[src/rtl/mult_div_unit.sv]
// Iterative MIPS-style HI/LO multiply/divide unit: radix-2 shift-add multiply
// and restoring divide on operand magnitudes, with sign correction at the end.
module mult_div_unit #(
  parameter int WIDTH = 32
) (
  input  logic             clk,
  input  logic             rst_n,
  input  logic             start,
  input  logic [5:0]       Funct,
  input  logic [WIDTH-1:0] a,
  input  logic [WIDTH-1:0] b,
  output logic             busy_o,
  output logic             done_o,
  output logic             invalid_o,
  output logic [WIDTH-1:0] hi_o,
  output logic [WIDTH-1:0] lo_o,
  output logic [WIDTH-1:0] result_o
);

  localparam int CW = $clog2(WIDTH) + 1;

  typedef enum logic [1:0] {IDLE, CALC, FIX} state_e;

  state_e           state_q;
  logic [WIDTH-1:0] hi_q, lo_q, result_q;
  logic [WIDTH-1:0] acc_q, acc_d, shreg_q, shreg_d, opnd_q;
  logic [CW-1:0]    cnt_q;
  logic             is_div_q, neg_p_q, neg_r_q, div0_q;
  logic             busy_q, done_q, invalid_q;

  // 0110xx are MULT/MULTU/DIV/DIVU; bit 1 selects divide, bit 0 selects unsigned.
  logic             is_md, op_div, op_signed;
  logic [WIDTH-1:0] a_mag, b_mag;

  assign is_md     = (Funct[5:2] == 4'b0110);
  assign op_div    = Funct[1];
  assign op_signed = ~Funct[0];
  assign a_mag     = (op_signed && a[WIDTH-1]) ? -a : a;
  assign b_mag     = (op_signed && b[WIDTH-1]) ? -b : b;

  // acc holds the upper product half / partial remainder; shreg holds the
  // multiplier / dividend, shifting out as product bits / quotient bits enter.
  logic [WIDTH:0] sum, shifted, trial;

  always_comb begin
    acc_d   = acc_q;
    shreg_d = shreg_q;
    sum     = '0;
    shifted = '0;
    trial   = '0;
    if (is_div_q) begin
      shifted = {acc_q, shreg_q[WIDTH-1]};
      trial   = shifted - {1'b0, opnd_q};
      if (!trial[WIDTH]) begin
        acc_d   = trial[WIDTH-1:0];
        shreg_d = {shreg_q[WIDTH-2:0], 1'b1};
      end else begin
        acc_d   = shifted[WIDTH-1:0];
        shreg_d = {shreg_q[WIDTH-2:0], 1'b0};
      end
    end else begin
      sum     = {1'b0, acc_q} + (shreg_q[0] ? {1'b0, opnd_q} : {(WIDTH+1){1'b0}});
      acc_d   = sum[WIDTH:1];
      shreg_d = {sum[0], shreg_q[WIDTH-1:1]};
    end
  end

  logic [2*WIDTH-1:0] prod, prod_neg;
  assign prod     = {acc_q, shreg_q};
  assign prod_neg = -prod;

  always_ff @(posedge clk or negedge rst_n) begin
    if (!rst_n) begin
      state_q   <= IDLE;
      hi_q      <= '0;
      lo_q      <= '0;
      result_q  <= '0;
      acc_q     <= '0;
      shreg_q   <= '0;
      opnd_q    <= '0;
      cnt_q     <= '0;
      is_div_q  <= 1'b0;
      neg_p_q   <= 1'b0;
      neg_r_q   <= 1'b0;
      div0_q    <= 1'b0;
      busy_q    <= 1'b0;
      done_q    <= 1'b0;
      invalid_q <= 1'b0;
    end else begin
      done_q    <= 1'b0;
      invalid_q <= 1'b0;
      case (state_q)
        IDLE: begin
          if (start) begin
            if (is_md) begin
              busy_q   <= 1'b1;
              cnt_q    <= '0;
              acc_q    <= '0;
              is_div_q <= op_div;
              neg_p_q  <= op_signed && (a[WIDTH-1] ^ b[WIDTH-1]);
              neg_r_q  <= op_signed && a[WIDTH-1];
              opnd_q   <= op_div ? b_mag : a_mag;
              if (op_div && (b == '0)) begin
                div0_q  <= 1'b1;
                shreg_q <= a;
                state_q <= FIX;
              end else begin
                div0_q  <= 1'b0;
                shreg_q <= op_div ? a_mag : b_mag;
                state_q <= CALC;
              end
            end else begin
              case (Funct)
                6'b010000: result_q  <= hi_q;
                6'b010001: hi_q      <= a;
                6'b010010: result_q  <= lo_q;
                6'b010011: lo_q      <= a;
                default:   invalid_q <= 1'b1;
              endcase
            end
          end
        end
        CALC: begin
          acc_q   <= acc_d;
          shreg_q <= shreg_d;
          cnt_q   <= cnt_q + 1'b1;
          if (cnt_q == CW'(WIDTH - 1)) state_q <= FIX;
        end
        FIX: begin
          if (div0_q) begin
            hi_q <= shreg_q;
            lo_q <= '1;
          end else if (is_div_q) begin
            hi_q <= neg_r_q ? -acc_q : acc_q;
            lo_q <= neg_p_q ? -shreg_q : shreg_q;
          end else begin
            {hi_q, lo_q} <= neg_p_q ? prod_neg : prod;
          end
          done_q  <= 1'b1;
          busy_q  <= 1'b0;
          state_q <= IDLE;
        end
        default: state_q <= IDLE;
      endcase
    end
  end

  assign busy_o    = busy_q;
  assign done_o    = done_q;
  assign invalid_o = invalid_q;
  assign hi_o      = hi_q;
  assign lo_o      = lo_q;
  assign result_o  = result_q;

endmodule

[config.mk]
export PLATFORM = ihp-sg13g2
export DESIGN_NAME = mult_div_unit
export DESIGN_NICKNAME = d
export VERILOG_FILES = /design/src/rtl/mult_div_unit.sv
export SDC_FILE = /design/constraint.sdc
export NUM_CORES = 1
export LEC_CHECK = 0
export ABC_AREA = 0
export BUFFER_PORTS_ARGS = -buffer_cell sg13g2_buf_2
export CELL_PAD_IN_SITES_DETAIL_PLACEMENT = 0
export CELL_PAD_IN_SITES_GLOBAL_PLACEMENT = 2
export CORE_MARGIN = 30
export CORE_UTILIZATION = 35
export CTS_CLUSTER_DIAMETER = 30
export DETAILED_ROUTE_END_ITERATION = 8
export GPL_ROUTABILITY_DRIVEN = 0
export PLACE_DENSITY_LB_ADDON = 0.2
export SETUP_SLACK_MARGIN = 0.3
export SYNTH_ARGS = -nofsm -noshare
export SYNTH_HDL_FRONTEND = slang
export SYNTH_SLANG_ARGS = --single-unit
[constraint.sdc]
create_clock -name clk -period 2.69 [get_ports clk]
set_input_delay 0.4035 -clock clk [delete_from_list [all_inputs] [get_ports clk]]
set_output_delay 0.4035 -clock clk [all_outputs]
set_load 0.1 [all_outputs]
==> impl_results.md, run 1 <==
* Critical Path Most Common Cell: sg13g2_buf_1
* Worst Path Arrival at 3.36 ns
* Buffer type at the clock tree root: sg13g2_buf_16
* Synthesized instance count at between 2000 and 2500
* Synthesized area at between 30000 and 40000 um2
* Number of buffers and inverters on the critical path at 29
* CP startpoint kind: flop
* Area of the die at 133100 um2
* CTS tree: done
* # Taps at 0
* Worst path slowest cell: sg13g2_a221oi_1
* Top Family by Delay on Critical Path: buffers and inverters
* Total global routing overflow at 0
* Final period util at 117.7%
* Vias in the first global route at 20198
* Ys Warns at 1
* Reg2Reg Launch Point: opnd_q[1]
* CTS Buffer Depth at 3
* Fin Clk Skew at 0.007408 ns
* Register Area at 10150 um2
* Worst hold margin at 0.2810 ns
* Final cell area excluding filler cells at 43630 um2
* MaxCap Viol Count at 0
* Clk slew on worst S/H paths at approximately 0.02 ns
* Fraction of the core area covered by cells at the end of the flow at 47.42%
* Global-route total usage across every layer at 9.950%
* CTS buffer count at between 90 and 100
* Main area contributors after synthesis: sg13g2_dfrbpq_1 (31%), sg13g2_o21ai_1 (9.4%), sg13g2_xnor2_1 (8.4%)
* Transition at the pin with the smallest max-transition slack at 0.5531 ns
* HP Class: flop to flop
* Crit path max fanout at 4
* RSZ-0062 raised after global routing: true
* Total DRC errors in the routed layout at 0
* Synth top area share at 31.19%
* Filler cells at 5696
* Critical Path End: acc_q[2]
* Critical path origin: opnd_q[1]
* Sum of routed wire length over all layers at roughly 110000 um
* Count of antenna diodes in the layout at 0
* Yosys reg bits at 207
* Routed Metal2 length at 56080 um
* Instance count after placement with tap cells included at between 2000 and 3000
* Worst R2R Setup Slack at -0.48 ns
* Post-synthesis area per instance at approximately 13 um2
* Remaining antenna violation count at 0
* Largest area contributor in the synthesized netlist: sg13g2_dfrbpq_1
* Cell leakage power at 3307 nW
* Violated checks: fanout limit, setup timing
* First-pass iteration count of the detailed router at 5
* Core region area at 92030 um2
* Slew headroom at 77.94%
* Final critical path time including I/O delays and setup at 3.165 ns
* # setup viols final at approximately 80
* Count of final hold-check violations at 0
* Pin count of the biggest net entering global routing at 17
* Pwr dens at 499.4 nW/um2
* Post-detailed-route wirelength per cell at roughly 32 um
* WS Path Type: flop to flop
* Area growth from synthesis to layout at 34.21%
* PnR Total Power at 21.79 mW
* Slew Viols, Final at 0
* Endpoint type of the worst setup path: flop
* Post-synth net total at 2572
* Vias after detailed routing at 20480
* Die Ht at about 360 um
* Global-route wire length before repair at around 150000 um
* Row count at 80
* Input/output buffers at around 170
* Final Net Count at 3316
* Achievable clock frequency at between 0.3 and 0.4 GHz
* Placed Instance Area at 35750 um2
* Crit path largest cell delay at 0.23 ns
* Ports placed on the boundary at 172
* Top-count cell post-synth: sg13g2_o21ai_1
* Sequential element share of the synthesized area at 31.19%
* Pins over their fanout limit at 1
* Fraction of layout cells with a size suffix above 1 at 19.24%
* Antenna violations before repair at 0
* R2R Path End: acc_q[2]
* Worst voltage drop across the vdd grid at around 17 mV
* Cell types with the highest counts after synthesis: sg13g2_o21ai_1 (336), sg13g2_nand2_1 (273), sg13g2_buf_1 (249)
* Most used flip-flop cell after synthesis: sg13g2_dfrbpq_1
* Run status: finished with violations
* FF-to-FF path depth at 36
* H-Tree Depth at 4
* Skew-Pair Late Insertion Delay at 0.32 ns
* Die width at 364.8 um
* Half-perimeter wire length after detailed placement at 83150 um
* Critical path depth in cells at 36
* Final Worst Setup Slack at -0.4752 ns
* Finished Layout Cells at 3295
* Initial core utilization at between 30% and 40%
* Number of clock sinks at roughly 210
* Multi-input logic area at 19540 um2
* Violation count after the first detailed-route iteration at 1380
* Ratio of routed vias to standard cells at 6.215
* Data required time at the worst endpoint at 2.88 ns
* Distinct cells, synth at 39
* Metal4 Wirelength at ~4300 um
* Metal3 wirelength from detailed routing at around 45000 um
==> final cells by class <==
cell class	instances	share of cell area, %
Clock buffer	97	10.08
Clock inverter	51	0.7069
Inverter	101	1.268
Multi-Input combinational cell	1873	44.78
Sequential cell	207	23.27
Timing Repair Buffer	966	19.89
==> sequential cells by signal (all words and copies together) (netlist names), 2 cells and up <==
name and count:
result_o 32, cnt_q 6, state_q 2, shreg_q 32, lo_o 32, hi_o 32
opnd_q 32, acc_q 32
==> per-layer routing <==
layer	vias up	part of all wire, %	track usage [%]
Metal2	9604	53	24.92
Metal4	9	4.1	0.2626
Metal5	-	0.033	0
Metal3	646	43	15.56
Metal1	10221	-	-
==> placed cells by master, fill, tap and decap left out, drive strengths merged <==
cell type	n
and3	9
nand2	276
xnor2	189
a21o	49
or2	14
nor3	57
nor4	25
a221oi	94
inv	152
nand4	16
or3	9
xor2	51
buf	1063
a22oi	68
o21ai	336
mux2	21
nand3	56
or4	8
nand3b	6
a21oi	202
nand2b	69
nor2	187
and4	8
and2	78
dfrbpq	207
nor2b	45
==> timing repair <==
action | 4_1_cts | 5_1_grt
setup buffers | 181 | 61
pin swaps | 102 | 115
hold buffers | 0 | 0
setup endpoints to repair | 105 | 124
gates resized for setup | 106 | 125
==> cells by family after synthesis <==
| family | share of synthesized area, % |
|---|---|
| AOI/OAI and AO/OA | 23.56 |
| xor gates and xnor gates | 10.72 |
| buffers and inverters | 10.50 |
| DFF | 31.19 |
| muxes | 1.172 |
| and+or+nand+nor | 22.86 |
==> worst reg2reg max path, delay by kind of cell, from the launching register on <==
kind	cells	stage delay, ns
XOR/XNOR	2	0.19
AO/OA/AOI/OAI	3	0.37
AND/OR/NAND/NOR	2	0.21
flip-flops	1	0.19
buffers and inverters	29	2.12
==> per-stage QoR <==
stage,setup TNS (ns),worst slack (ns)
after floorplan,-0.5413,-0.05681
after global placement,-14.59,-0.2915
after detailed placement,-17.51,-0.3558
after CTS,-3.332,-0.1421
after global routing,-30.49,-0.6112
final,-13.66,-0.4752
==> worst min-delay path by stage <==
stage	depth (start not counted)	endpoint	start	slack, ns
finish	2	result_o[30]	result_o[30]	0.28
floorplan	2	neg_r_q	neg_r_q	0.28
global route	3	invalid_o	start	0.22
global placement	2	result_o[5]	result_o[5]	0.27
CTS	3	invalid_o	start	0.22
detailed placement	2	result_o[20]	result_o[20]	0.28
==> report_power, final <==
group	switching (mW)	internal [mW]
clock network	1.76	5.28
registers	0.567	5.30
logic	5.26	3.62
total	7.59	14.2
Note: power is estimated with default switching activity, not from simulation.
==> run 2: changes to the inputs <==
--- a/config.mk
+++ b/config.mk
@@ -15,6 +15,7 @@
 export DETAILED_ROUTE_END_ITERATION = 8
 export GPL_ROUTABILITY_DRIVEN = 0
 export PLACE_DENSITY_LB_ADDON = 0.2
+export RECOVER_POWER = 50
 export SETUP_SLACK_MARGIN = 0.3
 export SYNTH_ARGS = -nofsm -noshare
 export SYNTH_HDL_FRONTEND = slang
==> impl_results.md, run 2 (synthesized netlist as in run 1, its figures left out) <==
* Vias in the first global route at 20198 (unchanged)
* Cell leakage power at 3307 nW (about the same)
* RSZ-0062 raised after global routing: true
* Buffer type at the clock tree root: sg13g2_buf_16
* Antenna violations before repair at 0 (unchanged)
* Die width at 364.8 um (unchanged)
* Data required time at the worst endpoint at 2.89 ns (about the same)
* Metal3 wirelength from detailed routing at 44680 um (-0.11%)
* Top Family by Delay on Critical Path: buffers and inverters
* Clk slew on worst S/H paths at 0.02 ns (about the same)
* Final period util at 117.6% (about the same)
* Initial core utilization at 35.33% (unchanged)
* Count of antenna diodes in the layout at 0 (unchanged)
* Final critical path time including I/O delays and setup at 3.164 ns (-0.001417 ns)
* Startpoint of the tightest hold check path: result_o[30]
* Most frequent cells in the layout: sg13g2_buf_1 (624), sg13g2_o21ai_1 (336), sg13g2_buf_2 (288), sg13g2_nand2_1 (254), sg13g2_dfrbpq_1 (201)
* MaxCap Viol Count at 0 (unchanged)
* First-pass iteration count of the detailed router at 4 (-1)
* Number of clock sinks at 207 (unchanged)
* Area of the die at 133100 um2 (unchanged)
* Number of buffers and inverters on the critical path at 29 (unchanged)
* Sum of routed wire length over all layers at 105000 um (about the same)
* Ports placed on the boundary at 172 (unchanged)
* Core region area at 92030 um2 (unchanged)
* CTS Buffer Depth at 3 (unchanged)
* Half-perimeter wire length after detailed placement at 83150 um (unchanged)
* Crit path largest cell delay at 0.23 ns (about the same)
* Run status: finished with violations
* Crit path max fanout at 4 (unchanged)
* Placed Instance Area at 35750 um2 (unchanged)
* Transition at the pin with the smallest max-transition slack at 0.5460 ns (-0.007138 ns)
* Fraction of layout cells with a size suffix above 1 at 19.09% (-0.15 points)
* Post-detailed-route wirelength per cell at 31.88 um (about the same)
* Worst Path Arrival at 3.36 ns (about the same)
* Critical Path Most Common Cell: sg13g2_buf_1
* Final Worst Setup Slack at -0.4738 ns (+0.001417 ns)
* Total DRC errors in the routed layout at 0 (unchanged)
* WS Path Type: flop to flop
* Worst path slowest cell: sg13g2_a221oi_1
* Final cell area excluding filler cells at 43610 um2 (about the same)
* Remaining antenna violation count at 0 (unchanged)
* CP startpoint kind: flop
* Slew Viols, Final at 0 (unchanged)
* Pwr dens at 499.6 nW/um2 (about the same)
* Reg2Reg Launch Point: opnd_q[1]
* Total global routing overflow at 0 (unchanged)
* Die Ht at 364.8 um (unchanged)
* # setup viols final at 79 (unchanged)
* Slew headroom at 78.23% (+0.28 points)
* Pins over their fanout limit at 1 (unchanged)
* Violated checks: fanout limit, setup timing
* Row count at 80 (unchanged)
* Final Net Count at 3316 (unchanged)
* Metal4 Wirelength at 4409 um (+3.4%)
* # Taps at 0 (unchanged)
* CTS buffer count at 94 (unchanged)
* Critical path origin: opnd_q[1]
* Area growth from synthesis to layout at 34.14% (about the same)
* Endpoint type of the worst setup path: flop
* Violation count after the first detailed-route iteration at 1373 (-0.51%)
* Worst voltage drop across the vdd grid at 16.63 mV (+0.49%)
* Vias after detailed routing at 20459 (-0.10%)
* Global-route wire length before repair at 152000 um (unchanged)
* Final TNS setup at -13.59 ns (+0.07040 ns)
* Ratio of routed vias to standard cells at 6.209 (-0.10%)
* Fin Clk Skew at 0.007858 ns (+0.0004493 ns)
* HP Class: flop to flop
* Skew-Pair Late Insertion Delay at 0.33 ns (about the same)
* H-Tree Depth at 4 (unchanged)
* Input/output buffers at 171 (unchanged)
* Pin count of the biggest net entering global routing at 17 (unchanged)
* Most common library cell in the layout ignoring fill and taps: sg13g2_buf_1
* Global-route total usage across every layer at 9.950% (unchanged)
* CTS tree: done
* Achievable clock frequency at 0.3161 GHz (about the same)
* Routed Metal2 length at 55940 um (-0.25%)
* Worst hold margin at 0.2810 ns (unchanged)
* Count of final hold-check violations at 0 (unchanged)
==> run 2: report_power, final <==
group / internal (mW) / switching, mW
registers: 5.30 / 0.571
logic: 3.62 / 5.26
clock network: 5.28 / 1.76
total: 14.2 / 7.59
==> run 2: layout make-up <==
type,instances,area [um2]
clock buffer,97,4400
clock inverter,51,308.4
fill,5701,48420
inverter,101,553.4
multi-input combinational,1873,19540
sequential,207,10150
timing repair buffer,966,8657
==> run 2: final timing paths <==
kind	to	slack, ns	depth (start not counted)
max	acc_q[2]	-0.47	36
min	result_o[30]	0.28	2
max reg2reg	acc_q[2]	-0.47	36
min reg2reg	result_o[30]	0.28	2
max in group asynchronous	acc_q[30]	1.01	5
min in group asynchronous	lo_o[8]	0.49	1
==> run 2: repair_timing <==
action / 4_1_cts / 5_1_grt
endpoints found under the setup margin: 105 / 124
gates resized for setup: 106 / 125
hold buffers: 0 / 0
setup buffers: 181 / 61
pin swaps: 102 / 115
==> run 2: metrics by stage <==
stage          utilization [%]  cells  setup slack, ns  total power, mW
6_report                 47.39   3295          -0.4738            21.79
5_1_grt                  47.39   3295          -0.6112            22.85
4_1_cts                  46.31   3234          -0.1421            21.33
3_5_place_dp             38.84   2905          -0.3558            13.93
3_3_place_gp             38.84   2905          -0.2915            13.86
2_1_floorplan                -   2499         -0.05681            11.55
==> run 2: metal layers <==
layer	global-route usage, %	part of all wire [%]	vias up
Metal5	0	0.0086	-
Metal4	0.2626	4.2	7
Metal3	15.56	43	651
Metal2	24.92	53	9580
Metal1	-	-	10221
==> run 2: tightest hold or removal path: stages, from the launching register on <==
cell and delay (ns):
sg13g2_dfrbpq_1 0.17, sg13g2_nand2_1 0.04, sg13g2_o21ai_1 0.04
